**src/rtl/apple1_bus_ctrl.sv**
```systemverilog
// Apple-1 bus controller: registered bus-cycle FSM between the 6502 core and RAM/ROM/I/O.
// Decodes NUM_IO two-byte I/O windows, write-protects ROM, and inserts RAM wait states.
module apple1_bus_ctrl #(
    parameter int unsigned NUM_IO   = 4,
    parameter logic [15:0] IO_BASE  = 16'hD010,
    parameter int unsigned RAM_WAIT = 1,
    parameter logic [15:0] ROM_BASE = 16'hFF00
) (
    input  logic                  clk14_i,
    input  logic                  rst_i,
    input  logic                  cpu_clken_i,
    input  logic [15:0]           cpu_addr_i,
    input  logic                  cpu_we_i,
    input  logic [7:0]            cpu_dout_i,
    output logic [7:0]            cpu_din_o,
    output logic                  cpu_ready_o,
    output logic [15:0]           ram_addr_o,
    output logic                  ram_rd_o,
    output logic                  ram_wr_o,
    input  logic [7:0]            ram_dout_i,
    output logic [7:0]            wdata_o,
    output logic [NUM_IO-1:0]     io_cs_o,
    output logic                  io_a0_o,
    output logic                  io_we_o,
    output logic                  io_rd_o,
    input  logic [8*NUM_IO-1:0]   io_dout_i,
    output logic                  rom_wr_err_o
);

    typedef enum logic [1:0] {StStart, StAccess, StDone} state_e;

    state_e              state_q;
    logic [3:0]          wait_q;
    logic [7:0]          cpu_din_q;
    logic                cpu_ready_q;
    logic [15:0]         ram_addr_q;
    logic                ram_rd_q;
    logic                ram_wr_q;
    logic [7:0]          wdata_q;
    logic [NUM_IO-1:0]   io_cs_q;
    logic                io_a0_q;
    logic                io_we_q;
    logic                io_rd_q;
    logic                rom_wr_err_q;

    logic [NUM_IO-1:0]   io_hit;
    logic [7:0]          io_rdata;

    // Window decode on the live CPU address; bit 0 selects the register inside a window.
    always_comb begin
        io_hit   = '0;
        io_rdata = 8'hFF;
        for (int unsigned k = 0; k < NUM_IO; k++) begin
            if (cpu_addr_i[15:1] == IO_BASE[15:1] + 15'(k)) begin
                io_hit[k] = 1'b1;
                io_rdata  = io_dout_i[8*k +: 8];
            end
        end
    end

    always_ff @(posedge clk14_i) begin
        if (rst_i) begin
            state_q      <= StStart;
            wait_q       <= 4'd0;
            cpu_din_q    <= 8'hFF;
            cpu_ready_q  <= 1'b0;
            ram_addr_q   <= 16'h0000;
            ram_rd_q     <= 1'b0;
            ram_wr_q     <= 1'b0;
            wdata_q      <= 8'h00;
            io_cs_q      <= '0;
            io_a0_q      <= 1'b0;
            io_we_q      <= 1'b0;
            io_rd_q      <= 1'b0;
            rom_wr_err_q <= 1'b0;
        end else begin
            // Write and I/O strobes are single-cycle pulses.
            ram_wr_q <= 1'b0;
            io_we_q  <= 1'b0;
            io_rd_q  <= 1'b0;
            io_cs_q  <= '0;
            unique case (state_q)
                StStart: begin
                    ram_addr_q <= cpu_addr_i;
                    wdata_q    <= cpu_dout_i;
                    io_a0_q    <= cpu_addr_i[0];
                    if (|io_hit) begin
                        io_cs_q     <= io_hit;
                        io_we_q     <= cpu_we_i;
                        io_rd_q     <= !cpu_we_i;
                        if (!cpu_we_i) begin
                            cpu_din_q <= io_rdata;
                        end
                        cpu_ready_q <= 1'b1;
                        state_q     <= StDone;
                    end else if (!cpu_we_i) begin
                        ram_rd_q <= 1'b1;
                        wait_q   <= 4'(RAM_WAIT);
                        state_q  <= StAccess;
                    end else begin
                        if (cpu_addr_i < ROM_BASE) begin
                            ram_wr_q <= 1'b1;
                        end else begin
                            rom_wr_err_q <= 1'b1;
                        end
                        cpu_ready_q <= 1'b1;
                        state_q     <= StDone;
                    end
                end
                StAccess: begin
                    if (wait_q == 4'd0) begin
                        ram_rd_q    <= 1'b0;
                        cpu_din_q   <= ram_dout_i;
                        cpu_ready_q <= 1'b1;
                        state_q     <= StDone;
                    end else begin
                        wait_q <= wait_q - 4'd1;
                    end
                end
                StDone: begin
                    if (cpu_clken_i) begin
                        cpu_ready_q <= 1'b0;
                        state_q     <= StStart;
                    end
                end
                default: state_q <= StStart;
            endcase
        end
    end

    assign cpu_din_o    = cpu_din_q;
    assign cpu_ready_o  = cpu_ready_q;
    assign ram_addr_o   = ram_addr_q;
    assign ram_rd_o     = ram_rd_q;
    assign ram_wr_o     = ram_wr_q;
    assign wdata_o      = wdata_q;
    assign io_cs_o      = io_cs_q;
    assign io_a0_o      = io_a0_q;
    assign io_we_o      = io_we_q;
    assign io_rd_o      = io_rd_q;
    assign rom_wr_err_o = rom_wr_err_q;

endmodule

```
**config.mk**
```make
export PLATFORM = ihp-sg13g2
export DESIGN_NAME = apple1_bus_ctrl
export DESIGN_NICKNAME = d
export VERILOG_FILES = /design/src/rtl/apple1_bus_ctrl.sv
export SDC_FILE = /design/constraint.sdc
export NUM_CORES = 1
export LEC_CHECK = 0
export CAP_MARGIN = 20
export CORE_ASPECT_RATIO = 1.75
export CORE_UTILIZATION = 55
export DETAILED_ROUTE_END_ITERATION = 7
export DONT_BUFFER_PORTS = 1
export HOLD_SLACK_MARGIN = 0.15
export PLACE_DENSITY = 0.73
export SLEW_MARGIN = 40
export SYNTH_ARGS = -nofsm -noshare
export SYNTH_HDL_FRONTEND = slang
export SYNTH_SLANG_ARGS = --single-unit
```
**constraint.sdc**
```tcl
create_clock -name clk14_i -period 2.4 [get_ports clk14_i]
set_clock_uncertainty 0.2 [all_clocks]
set_input_delay 0.48 -clock clk14_i [delete_from_list [all_inputs] [get_ports clk14_i]]
set_output_delay 0.48 -clock clk14_i [all_outputs]
set_load 0.01 [all_outputs]
```
# [Word-level counts from Yosys, hierarchy flattened]
# Cells that the tools add are included.
[word_totals] output_inout_bits=43 ff_bits=49 input_bits=68
[op_classes] magnitude_cmp=1 bitwise=4 n_eq_ne=13 n_reduce_logical=14 addsub=1 muxes=31
[ops] cell="== test 15 bit (second input constant)" n=4
[ops] cell="two-way mux 8 bit" n=7
[ops] cell="AND reduction 4 bit" n=5
[ops] cell="< comparator 16 bit (second input constant)" n=1
[ops] cell="one-hot mux 8 bit (2 select lines)" n=1
[ops] cell="two-way mux 1 bit" n=12
[ops] cell="two-way mux 4 bit" n=3
[ops] cell="inequality test 2 bit (second input constant)" n=6
[ops] cell="two-way mux 2 bit" n=4
[ops] cell="one-hot mux 4 bit (2 select lines)" n=1
[ops] cell="OR reduction 7 bit" n=1
[ops] cell="one-hot mux 2 bit (3 select lines)" n=1
[ops] cell="logical NOT 4 bit" n=1
[ops] cell="NOT 1 bit" n=4
[ops] cell="OR reduction 4 bit" n=1
[ops] cell="subtractor 4 x 1 -> 4 bit (second input constant)" n=1
[ops] cell="inequality test 3 bit (second input constant)" n=1
[ops] cell="one-hot mux 1 bit (3 select lines)" n=1
[ops] cell="nonzero test 3 bit" n=1
[ops] cell="OR reduction 3 bit" n=1
[ops] cell="== test 2 x 1 -> 1 bit (second input constant)" n=1
[ops] cell="== test 2 bit (second input constant)" n=1
[ops] cell="logical NOT 2 bit" n=1
[ops] cell="one-hot mux 1 bit (2 select lines)" n=1
[ops] cell="3 further kinds" n=3

# [Logic depth before layout (Yosys ltp)]
# Gate-level depths: netlist (run 1).
[depth] depth_word=8 depth_mapped=7 depth_no_buf=5

# [Worst setup path before layout (run 1)]
# No wires, ideal clock.
[synth_timing] kind="input to register" from="input port cpu_addr_i[3]" to="register wait_q[1]" setup_time_ps=138 t_arrival_ps=1258 path_stages=6 required_ps=2062 n_path_buf=1 path_slack_ps=804 path_cell_list="nor4_2 > and4_2 > buf_8 > a21oi_2 > mux2_1 > a221oi_1"
[synth_between] elab_chain_cells=5 elab_cells_between_ends=11 classes_between="eq/ne (5); mux (4); reduce/logical (2)"
[synth_lines] item="from (decl)" line="12" text="input logic [15:0] cpu_addr_i,"
[synth_lines] item="== test 15 bit" line="54" text="if (cpu_addr_i[15:1] == IO_BASE[15:1] + 15'(k)) begin"
[synth_lines] item="two-way mux 1 bit" line="54"
[synth_lines] item="OR reduction 4 bit (*)" line="87" text="if (|io_hit) begin"
[synth_lines] item="inequality test 2 bit (no source line) (*)"
[synth_lines] item="AND reduction 4 bit (no source line) (*)"
[synth_lines] item="to (signal assigned)" line="98" text="wait_q <= 4'(RAM_WAIT);"
[synth_lines] item="to (signal assigned)" line="117" text="wait_q <= wait_q - 4'd1;"
[synth_lines] item="to (decl)" line="33" text="logic [3:0] wait_q;"
# Mark *: on every way between the ends. The rest lies on a longest branch, timed or not.
# A chain may end at the register's enable or synchronous reset.

# [Final worst setup path (run 1)]
[layout_timing] from="input port rst_i" to="register ram_addr_q[12] (netlist: ram_addr_o[12])"
[layout_rtl] item="from (decl)" line="10" text="input logic rst_i,"
[layout_rtl] item="to (signal assigned)" line="84" text="ram_addr_q <= cpu_addr_i;"
[layout_rtl] item="to (decl)" line="36" text="logic [15:0] ram_addr_q;"
# No word-level cell between the ends.

==> qor_table.md, run 1 <==
| Group | Result | Value |
|---|---|---|
| timing | Sum Neg Setup Slack | 0 ps |
| floorplanning | Height of the die | 157 um |
| synthesis | Warnings, synthesis | 1 |
| setup path | CP Data Arrival Time | 1800 ps |
| setup path | WP data required | 2320 ps |
| timing | Max Fclk | 0.530 GHz |
| floorplanning | Area of the core | 8100 um2 |
| routing | Sum of routed wire length over all layers | 11.1 mm |
| synthesis | Avg Synthesized Cell Area | 15.7 um2 |
| clock tree | Post-cts gate resize count | 0 |
| timing | Worst Tran Pin Value | 292 ps |
| setup path | CP Launch Point | rst_i |
| setup path | Type of the setup path with the least slack | in2reg |
| synthesis | Number of distinct library cells after synthesis | 31 |
| timing | Unrepaired setup endpoints after global routing | false |
| pwr | Max IR drop VDD | 0.00266 V |
| floorplanning | Count of boundary I/O pins | 111 |
| synthesis | Post-synthesis sequential element count | 48 |
| pwr | Pwr per Cell Area | 297 nW/um2 |
| timing | Worst slew margin | 0.883 |
| pwr | Leak pwr | 185 nW |
| finish | Net count of the finished layout | 451 |
| clock tree | Total CTS buffers | 9 |
| floorplanning | Number of rows created at floorplan | 31 |
| grt | GRT Residual Overflow | 0 |
| floorplanning | Well-Tap Cells | 0 |
| setup path | Critical register-to-register path endpoint | ram_addr_o[5] |
| outcome | Run status | completed |
| floorplanning | Total die area | 16400 um2 |
| routing | DRC violations left | 0 |
| clock tree | Sink count of the clock tree | 48 |
| timing | Number of max-fanout violations in the final report | 0 |
| clock tree | Number of buffers between clock root and the deepest sink | 2 |
| timing | Fin crit period | 1890 ps |
| setup path | Type of element launching the critical path | primary input |
| setup path | Largest fanout on the critical path | 15 |
| placed design | Post-DP HPWL | 7.94 mm |
| grt | Global-route wire length before repair | 16.2 mm |
| finish | Antenna Diode Count | 0 |
| routing | Initial detailed-routing violation count | 173 |
| synthesis | Area of the mapped netlist | 4650 um2 |
| timing | Final hold viol count | 0 |
| job | Max cap viols | 0 |
| synthesis | Mapped Cells | 296 |
| clock tree | Clock-pin slew reported for the worst setup and hold paths after clock tree synthesis | 40 ps |
| setup path | Beginning of the worst register-to-register path | state_q[1] |
| finish | Fraction of layout cells with a size suffix above 1 | 0.0472 |
| hold path | Class of the tightest hold or removal check | reg2reg |
| floorplanning | Initial Utilization | 0.575 |
| routing | Number of routed nets with antenna violations | 0 |
| clock tree | Insertion delay to the later sink of the worst-skew pair | 230 ps |
| pwr | Int Pwr | 1.36 mW |
| grt | Number of global-route vias before repair | 2246 |
| timing | Slew Limit Fails | 0 |
| pwr | Clock network power share | 0.183 |
| setup path | Crit end category | register |
| timing | Post-route fraction of the period consumed by the critical path | 0.786 |
| grt | Overall fraction of global-route tracks in use | 0.0933 |
| routing | WL per Instance | 29.3 um |
| pwr | Power share of the combinational group | 0.115 |
| routing | Via density | 6.23 |
| pwr | Sequential Power Share | 0.702 |
| finish | Share of the core filled with cells | 0.690 |
| placed design | Weighted congestion at the end of routability-driven global placement | 0.592 |
| clock tree | Htree depth | 3 |
| grt | Initial antenna violation count | 0 |
| setup path | Count of cells along the worst register-to-register path | 6 |
| clock tree | Number of buffers inserted to repair setup after CTS | 0 |
| floorplanning | Die X | 105 um |
| finish | Area growth from synthesis to layout | 20.1% |
| grt | Largest net degree at the start of global routing | 31 |
| clock tree | Post-CTS Hold Fix Bufs | 28 |
| synthesis | Register area share after synthesis | 0.505 |
| clock tree | Root cell of the clock tree | sg13g2_buf_4 |
| clock tree | TritonCTS clock tree | built |
| timing | Final setup vio count | 0 |
| pwr | Switching power share of the total | 0.182 |
| routing | Routed vias | 2375 |
| setup path | Minimum setup slack among reg-to-reg paths | 620 ps |
| pwr | Total net switching power | 302 uW |
| routing | First-pass detailed-route iteration total | 4 |
| placed design | Count of input and output buffers | 0 |
| setup path | Capturing instance or port of the critical path | ram_addr_o[12] |
## logic make-up (layout without fill, tap and decap cells)
group	Yosys count	in the layout	share of synthesized area
and+or+nand+nor	137	137	0.251
other	1	48	0.00156
AOI/OAI and AO/OA	66	66	0.148
DFF	48	48	0.505
muxes	9	9	0.0351
buffers and inverters	35	73	0.0585
## synth_stat cells
library cell | number | area (um2)
sg13g2_nor3_1 | 12 | 109
sg13g2_nor2b_1 | 2 | 18.1
sg13g2_buf_8 | 1 | 23.6
sg13g2_or4_1 | 2 | 29.0
sg13g2_nor4_2 | 2 | 43.5
sg13g2_o21ai_1 | 7 | 63.5
sg13g2_a221oi_1 | 12 | 174
sg13g2_nand4_1 | 2 | 21.8
sg13g2_a22oi_1 | 6 | 65.1
sg13g2_or2_1 | 1 | 9.07
sg13g2_a21o_2 | 1 | 14.5
sg13g2_nand3b_1 | 1 | 12.7
sg13g2_inv_1 | 15 | 81.6
sg13g2_nand2b_1 | 13 | 118
sg13g2_nor4_1 | 1 | 10.9
sg13g2_and2_1 | 6 | 54.4
sg13g2_buf_4 | 4 | 58.1
sg13g2_nor2_1 | 16 | 116
sg13g2_and3_1 | 1 | 12.7
sg13g2_mux2_1 | 9 | 163
sg13g2_nand2_1 | 60 | 435
sg13g2_nor2b_2 | 1 | 12.7
sg13g2_nand3_1 | 14 | 127
sg13g2_buf_1 | 15 | 109
sg13g2_a21oi_1 | 38 | 345
sg13g2_tiehi | 1 | 7.26
sg13g2_and4_2 | 1 | 16.3
sg13g2_nand2_2 | 1 | 10.9
sg13g2_nor2_2 | 1 | 10.9
sg13g2_a21oi_2 | 2 | 29.0
sg13g2_dfrbpq_1 | 48 | 2350
## worst min path at each step
stage	cells after the start	to	start
floorplan	2	wait_q[3]	wait_q[3]
global placement	2	wait_q[3]	wait_q[3]
detailed placement	2	wait_q[3]	wait_q[3]
CTS	2	ram_addr_o[13]	cpu_addr_i[13]
global route	2	ram_addr_o[1]	cpu_addr_i[1]
finish	2	ram_addr_o[8]	ram_addr_o[8]
## sequential cells by signal (all words and copies together), names as in the netlist
register / cells
cpu_din_o: 8
io_rd_o: 1
io_cs_o: 4
rom_wr_err_o: 1
ram_addr_o: 16
wdata_o: 8
state_q: 2
ram_rd_o: 1
ram_wr_o: 1
wait_q: 4
cpu_ready_o: 1
io_we_o: 1
## layout make-up
type | count | area, um2
clock buffers | 9 | 131
fillers | 403 | 2510
inverters | 15 | 81.6
multi-input cells | 212 | 2020
flip-flops and latches | 48 | 2350
tie cells | 48 | 348
repair buffers | 49 | 655
## layout by cell type, fill, tap and decap left out, types with 2 or more instances in the layout
cell                  Yosys  routed
sg13g2_tiehi              1      48
sg13g2_nand4_1            2       2
sg13g2_inv_1             15      15
sg13g2_nor2_1            16      16
sg13g2_buf_1             15      16
sg13g2_a221oi_1          12      12
sg13g2_a22oi_1            6       6
sg13g2_a21oi_2            2       2
sg13g2_nand3_1           14      14
sg13g2_mux2_1             9       9
sg13g2_nand2b_1          13      13
sg13g2_nand2_1           60      60
sg13g2_nor2b_1            2       2
sg13g2_nor4_2             2       2
sg13g2_nor3_1            12      12
sg13g2_dfrbpq_1          48      48
sg13g2_o21ai_1            7       7
sg13g2_dlygate4sd3_1      0      33
sg13g2_buf_4              4       9
sg13g2_and2_1             6       6
sg13g2_or4_1              2       2
sg13g2_a21oi_1           38      38
## layer usage
| layer | vias to the layer above | share of wire | wire length [um] | track usage |
|---|---|---|---|---|
| Metal4 | 0 | 0.056 | 628 | 0.00388 |
| Metal1 | 1182 | - | - | - |
| Metal3 | 98 | 0.38 | 4270 | 0.122 |
| Metal2 | 1095 | 0.56 | 6250 | 0.266 |
| Metal5 | - | 0 | 0 | 0 |
## worst max-delay path: stages
cell	delay, ps
sg13g2_dlygate4sd3_1	350
sg13g2_buf_1	120
sg13g2_buf_1	170
sg13g2_buf_1	200
sg13g2_a21oi_1	70
sg13g2_dlygate4sd3_1	390
## per-stage QoR
stage	instance area, um2	total power, mW	hold WS (ps)	worst slack [ps]	cells
5_1_grt	5590	1.72	150	453	381
3_5_place_dp	4880	1.31	83.6	575	334
4_1_cts	5470	1.65	150	563	371
6_report	5590	1.66	146	513	381
3_3_place_gp	4880	1.31	76.4	607	334
2_1_floorplan	5000	1.29	63.1	804	343
## power groups by stage
stage          Combinational, mW  Sequential, mW  Clock, mW
2_1_floorplan              0.122            1.16          0
3_3_place_gp               0.132            1.18          0
3_5_place_dp               0.135            1.18          0
4_1_cts                    0.178            1.16      0.310
5_1_grt                    0.212            1.17      0.339
6_report                   0.190            1.16      0.303
No activity file was read; power rests on OpenSTA's default activity.
==> run 2: changes to the inputs <==
- clock period: 2.4 -> 1.9 ns (I/O delays scaled with it)
==> run 2 against run 1 <==
  * Global-route usage grew 1.1 points
  * Die area is the same
  * Routed wire length grew 8.7%
  * Combinational power grew 48%
  * Largest power group unchanged
  * Via count grew 6.7%
==> qor_table.md, run 2 (synthesis results as in run 1) <==
| Group | Result | Value |
|---|---|---|
| finish | Leading cell types in the layout, fill and taps excluded | sg13g2_nand2_1, sg13g2_dlygate4sd3_1, sg13g2_dfrbpq_1, sg13g2_tiehi, sg13g2_a21oi_1 |
| clock tree | Number of buffers between clock root and the deepest sink | 2 |
| routing | DRC violations left | 0 |
| outcome | Run status | completed |
| floorplanning | Total die area | 16400 um2 |
| routing | Sum of routed wire length over all layers | 12.1 mm |
| hold path | Class of the tightest hold or removal check | reg2reg |
| setup path | Cells along the critical path | dlygate4sd3_1 > nor4_2 > and4_2 > buf_1 > buf_1 > nand3_1 > a221oi_1 > a22oi_1 |
| timing | Sum Neg Setup Slack | 0 ps |
| finish | Fraction of layout cells with a size suffix above 1 | 0.0539 |
| grt | Initial antenna violation count | 0 |
| grt | Global-route wire length before repair | 17.9 mm |
| routing | Detailed-routing wirelength on Metal2 | 6.79 mm |
| finish | Most common library cell in the layout ignoring fill and taps | sg13g2_nand2_1 |
| timing | Fin crit period | 1830 ps |
| timing | Final setup slack of the worst path | 66.4 ps |
| timing | Number of max-fanout violations in the final report | 0 |
| placed design | Weighted congestion at the end of routability-driven global placement | 0.587 |
| setup path | Type of element launching the critical path | primary input |
| pwr | Max IR drop VDD | 0.00248 V |
| setup path | Type of the setup path with the least slack | in2reg |
| clock tree | Total CTS buffers | 9 |
| setup path | WP data required | 1800 ps |
| routing | Initial detailed-routing violation count | 245 |
| job | Max cap viols | 0 |
| setup path | Most common cell type on the critical path | sg13g2_buf_1 |
| timing | Unrepaired setup endpoints after global routing | false |
| setup path | CP Data Arrival Time | 1730 ps |
| setup path | Largest fanout on the critical path | 5 |
| setup path | Master of the slowest instance on the critical path | sg13g2_dlygate4sd3_1 |
| floorplanning | Area of the core | 8100 um2 |
| finish | Antenna Diode Count | 0 |
| finish | Net count of the finished layout | 478 |
| timing | Max Fclk | 0.545 GHz |
| finish | Area growth from synthesis to layout | 28.4% |
| setup path | Longest individual stage delay on the worst path | 400 ps |
| finish | Share of the core filled with cells | 0.738 |
| timing | Fin Hold WS | 149 ps |
| grt | Overall fraction of global-route tracks in use | 0.104 |
| placed design | Post-DP HPWL | 7.89 mm |
| placed design | Count of input and output buffers | 0 |
| floorplanning | Number of rows created at floorplan | 31 |
| finish | Layout fillers | 360 |
| routing | Via density | 6.21 |
| grt | Number of global-route vias before repair | 2337 |
| routing | WL Metal3 | 4.48 mm |
| timing | Slew Limit Fails | 0 |
| floorplanning | Well-Tap Cells | 0 |
| routing | First-pass detailed-route iteration total | 4 |
| clock tree | Sink count of the clock tree | 48 |
| routing | WL per Instance | 29.7 um |
| routing | Routed vias | 2535 |
| timing | Post-route fraction of the period consumed by the critical path | 0.965 |
| grt | Largest net degree at the start of global routing | 44 |
| timing | Final setup vio count | 0 |
| clock tree | TritonCTS clock tree | built |
| clock tree | Root cell of the clock tree | sg13g2_buf_4 |
| clock tree | Htree depth | 3 |
| grt | GRT Residual Overflow | 0 |
| placed design | Setup slack at placement | 218 ps |
| setup path | Crit end category | register |
| timing | Worst Tran Pin Value | 279 ps |
| pwr | Pwr per Cell Area | 359 nW/um2 |
| clock tree | Insertion delay to the later sink of the worst-skew pair | 230 ps |
| timing | Final hold viol count | 0 |
| pwr | Leak pwr | 171 nW |
| timing | Worst slew margin | 0.889 |
| floorplanning | Die X | 105 um |
| routing | Detailed-routed wire length on Metal4 | 841 um |
| floorplanning | Height of the die | 157 um |
| floorplanning | Count of boundary I/O pins | 111 |
| clock tree | Clock-pin slew reported for the worst setup and hold paths after clock tree synthesis | 40 ps |
| setup path | Minimum setup slack among reg-to-reg paths | 120 ps |
| floorplanning | Initial Utilization | 0.575 |
| routing | Number of routed nets with antenna violations | 0 |
| finish | Number of flip-flops under the largest register name | 16 |
[run 2: layout make-up]
class	count	area, um2	area share
Tie cell	48	348	0.0583
Sequential cell	48	2350	0.393
Clock buffer	9	131	0.0219
Timing Repair Buffer	76	1040	0.173
Multi-Input combinational cell	212	2030	0.339
Inverter	15	81.6	0.0137
[run 2: power breakdown]
| part | switching, mW | total, mW | internal (mW) |
|---|---|---|---|
| Sequential | 0.0485 | 1.47 | 1.42 |
| Combinational | 0.140 | 0.282 | 0.142 |
| Clock | 0.221 | 0.395 | 0.174 |
[run 2: timing repair]
item,CTS,global route
setup buffers,0,4
resized for setup,0,3
endpoints found under the hold margin,48,0
hold buffers,53,0
endpoints found under the setup margin,0,6
[run 2: critical path, delay by kind of cell]
kind	cells	cell delay [ps]
buffers and inverters	3	590
and+or+nand+nor	3	500
AOI/OAI and AO/OA	2	260
[run 2: final timing paths]
check | cells past startpoint | start | end
setup / recovery | 8 | cpu_addr_i[3] | cpu_din_o[6]
hold / removal | 2 | wait_q[2] | wait_q[2]
setup reg to reg | 6 | state_q[0] | ram_addr_o[4]
hold reg to reg | 2 | wait_q[2] | wait_q[2]
[run 2: stage by stage]
| step | area [um2] | power (mW) | std cells |
|---|---|---|---|
| finish | 5980 | 2.15 | 408 |
| global route | 5980 | 2.23 | 408 |
| CTS | 5890 | 2.13 | 397 |
| detailed placement | 4890 | 1.66 | 335 |
| global placement | 4890 | 1.66 | 335 |
| floorplan | 5000 | 1.62 | 343 |
[run 2: per-layer routing]
metal	up-vias	share of wire	GRT usage
Metal1	1229	-	-
Metal2	1168	0.56	0.314
Metal3	138	0.37	0.127
Metal4	0	0.069	0
Metal5	-	0	0
==> run 3: changes to the inputs <==
- PLACE_DENSITY: 0.73 -> 0.7
==> run 3 against run 2 <==
  * Power decreased by 0.59%
  * Sequential cell count stayed put
  * Via count decreased by 1.5%
  * Combinational power shrank 4%
  * Critical endpoint is now cpu_din_o[5]
  * Die area unchanged
  * Routed wire length shrank 1.9%
  * Largest cell class unchanged
  * Design area down 1.1%
  * Critical path type unchanged
==> qor_table.md, run 3 (synthesis results as in run 1) <==
| Group | Result | Value |
|---|---|---|
| clock tree | Number of buffers between clock root and the deepest sink | 2 |
| hold path | Class of the tightest hold or removal check | reg2reg |
| routing | Detailed-routing wirelength on Metal2 | 6.71 mm |
| floorplanning | Well-Tap Cells | 0 |
| timing | Number of max-fanout violations in the final report | 0 |
| routing | DRC violations left | 0 |
| finish | Final instance area | 5910 um2 |
| timing | Final hold viol count | 0 |
| finish | Net count of the finished layout | 474 |
| finish | Number of flip-flops under the largest register name | 16 |
| setup path | Beginning of the worst register-to-register path | state_q[0] |
| pwr | Sequential Power Share | 0.688 |
| clock tree | Number of buffers inserted to repair setup after CTS | 0 |
| floorplanning | Area of the core | 8100 um2 |
| timing | Slew Limit Fails | 0 |
| clock tree | Clock-pin slew reported for the worst setup and hold paths after clock tree synthesis | 50 ps |
| setup path | Capturing instance or port of the critical path | cpu_din_o[5] |
| clock tree | Sink count of the clock tree | 48 |
| timing | Unrepaired setup endpoints after global routing | false |
| timing | Final setup vio count | 0 |
| outcome | Run status | completed |
| pwr | Int Pwr | 1.73 mW |
| floorplanning | Initial Utilization | 0.575 |
| routing | WL Metal3 | 4.51 mm |
| floorplanning | Height of the die | 157 um |
| setup path | Longest individual stage delay on the worst path | 390 ps |
| pwr | Total net switching power | 405 uW |
| timing | Worst slew margin | 0.862 |
| timing | Post-route fraction of the period consumed by the critical path | 0.969 |
| clock tree | Insertion delay to the later sink of the worst-skew pair | 230 ps |
| routing | First-pass detailed-route iteration total | 4 |
| placed design | Count of input and output buffers | 0 |
| timing | Fin crit period | 1840 ps |
| floorplanning | Count of boundary I/O pins | 111 |
| setup path | Count of cells along the worst register-to-register path | 6 |
| setup path | Type of the setup path with the least slack | in2reg |
| job | Max cap viols | 0 |
| setup path | CP Launch Point | cpu_addr_i[3] |
| pwr | Power share of the combinational group | 0.128 |
| grt | Initial antenna violation count | 0 |
| finish | Most common library cell in the layout ignoring fill and taps | sg13g2_nand2_1 |
| pwr | Pwr per Cell Area | 361 nW/um2 |
| setup path | Largest fanout on the critical path | 7 |
| floorplanning | Die X | 105 um |
| setup path | Crit end category | register |
| grt | Number of global-route vias before repair | 2303 |
| clock tree | TritonCTS clock tree | built |
| timing | Sum Neg Setup Slack | 0 ps |
| finish | Antenna Diode Count | 0 |
| pwr | Switching power share of the total | 0.190 |
| finish | Area growth from synthesis to layout | 27.1% |
| timing | Worst Tran Pin Value | 347 ps |
| placed design | Placed inst area | 4910 um2 |
| setup path | Critical register-to-register path endpoint | ram_addr_o[10] |
| setup path | WP data required | 1820 ps |
| clock tree | Htree depth | 3 |
| grt | Overall fraction of global-route tracks in use | 0.0974 |
| placed design | Weighted congestion at the end of routability-driven global placement | 0.569 |
| pwr | Clock network power share | 0.184 |
| floorplanning | Number of rows created at floorplan | 31 |
| pwr | Leak pwr | 174 nW |
| setup path | Master of the slowest instance on the critical path | sg13g2_dlygate4sd3_1 |
| grt | GRT Residual Overflow | 0 |
| finish | Fraction of layout cells with a size suffix above 1 | 0.0470 |
| pwr | Max IR drop VDD | 0.00587 V |
| routing | Via density | 6.18 |
| floorplanning | Total die area | 16400 um2 |
| routing | Routed vias | 2498 |
| timing | Fin Hold WS | 140 ps |
| finish | Leading cell types in the layout, fill and taps excluded | sg13g2_nand2_1, sg13g2_dlygate4sd3_1, sg13g2_dfrbpq_1, sg13g2_tiehi, sg13g2_a21oi_1 |
| placed design | Post-DP HPWL | 7.83 mm |
| setup path | Minimum setup slack among reg-to-reg paths | 140 ps |
| routing | Sum of routed wire length over all layers | 11.9 mm |
| setup path | Type of element launching the critical path | primary input |
| routing | WL per Instance | 29.4 um |
| timing | Max Fclk | 0.543 GHz |
| routing | Initial detailed-routing violation count | 195 |
| clock tree | Total CTS buffers | 9 |
| routing | Number of routed nets with antenna violations | 0 |
| routing | Detailed-routed wire length on Metal4 | 658 um |
| setup path | CP Data Arrival Time | 1760 ps |
| grt | Global-route wire length before repair | 16.8 mm |
| grt | Largest net degree at the start of global routing | 44 |
| setup path | Cells along the critical path | dlygate4sd3_1 > nor4_2 > and4_2 > buf_1 > nand3_1 > a221oi_1 > nand2b_1 |
| clock tree | Root cell of the clock tree | sg13g2_buf_4 |
-- run 3: cell count changes in the layout (fill, tap and decap cells not counted) --
cell	previous run	this run
sg13g2_or2_2	1	0
sg13g2_dlygate4sd3_1	53	50
sg13g2_buf_2	2	1
sg13g2_or2_1	0	1
sg13g2_nor2_2	2	1
sg13g2_nor2_1	15	16
-- run 3: worst max-delay path: cells and delay by family --
family / cells / cell delay, ps
AND/OR/NAND/NOR: 4 / 670
buffers and inverters: 2 / 550
AO/OA/AOI/OAI: 1 / 150
-- run 3: layout make-up --
type | count | area, um2
Multi-Input combinational cell | 212 | 2020
Clock buffer | 9 | 131
Fill cell | 355 | 2190
Tie cell | 48 | 348
Inverter | 15 | 81.6
Timing Repair Buffer | 72 | 978
Sequential cell | 48 | 2350
-- run 3: how the worst min path moves through the flow --
stage / depth (start not counted) / slack, ps / from / to
global placement: 2 / 80 / wait_q[3] / wait_q[3]
global route: 3 / 150 / cpu_addr_i[8] / ram_wr_o
detailed placement: 2 / 80 / wait_q[3] / wait_q[3]
floorplan: 2 / 60 / wait_q[3] / wait_q[3]
CTS: 2 / 150 / io_dout_i[25] / cpu_din_o[1]
finish: 2 / 140 / ram_addr_o[11] / ram_addr_o[11]
-- run 3: what timing repair did --
item                                   4_1_cts  5_1_grt
endpoints found under the hold margin       48        3
gates resized for setup                      0        1
hold buffers                                47        3
setup endpoints to repair                    0        4
-- run 3: power by group through the flow --
stage / sequential, mW / clock (mW) / combinational, mW
floorplan: 1.47 / 0 / 0.154
global placement: 1.49 / 0 / 0.169
detailed placement: 1.49 / 0 / 0.172
CTS: 1.47 / 0.395 / 0.255
global route: 1.47 / 0.442 / 0.300
finish: 1.47 / 0.394 / 0.272
-- run 3: per-stage QoR --
stage | instances | total power, mW | worst slack (ps) | util
floorplan | 343 | 1.62 | 404 | -
global placement | 337 | 1.66 | 263 | 0.606
detailed placement | 337 | 1.66 | 242 | 0.606
CTS | 393 | 2.12 | 1.77 | 0.717
global route | 404 | 2.22 | 13.5 | 0.730
finish | 404 | 2.14 | 59.8 | 0.730
-- run 3: layer usage --
layer / track usage / share of wire
Metal5: 0 / 0
Metal2: 0.284 / 0.56
Metal3: 0.126 / 0.38
Metal4: 0.000298 / 0.055
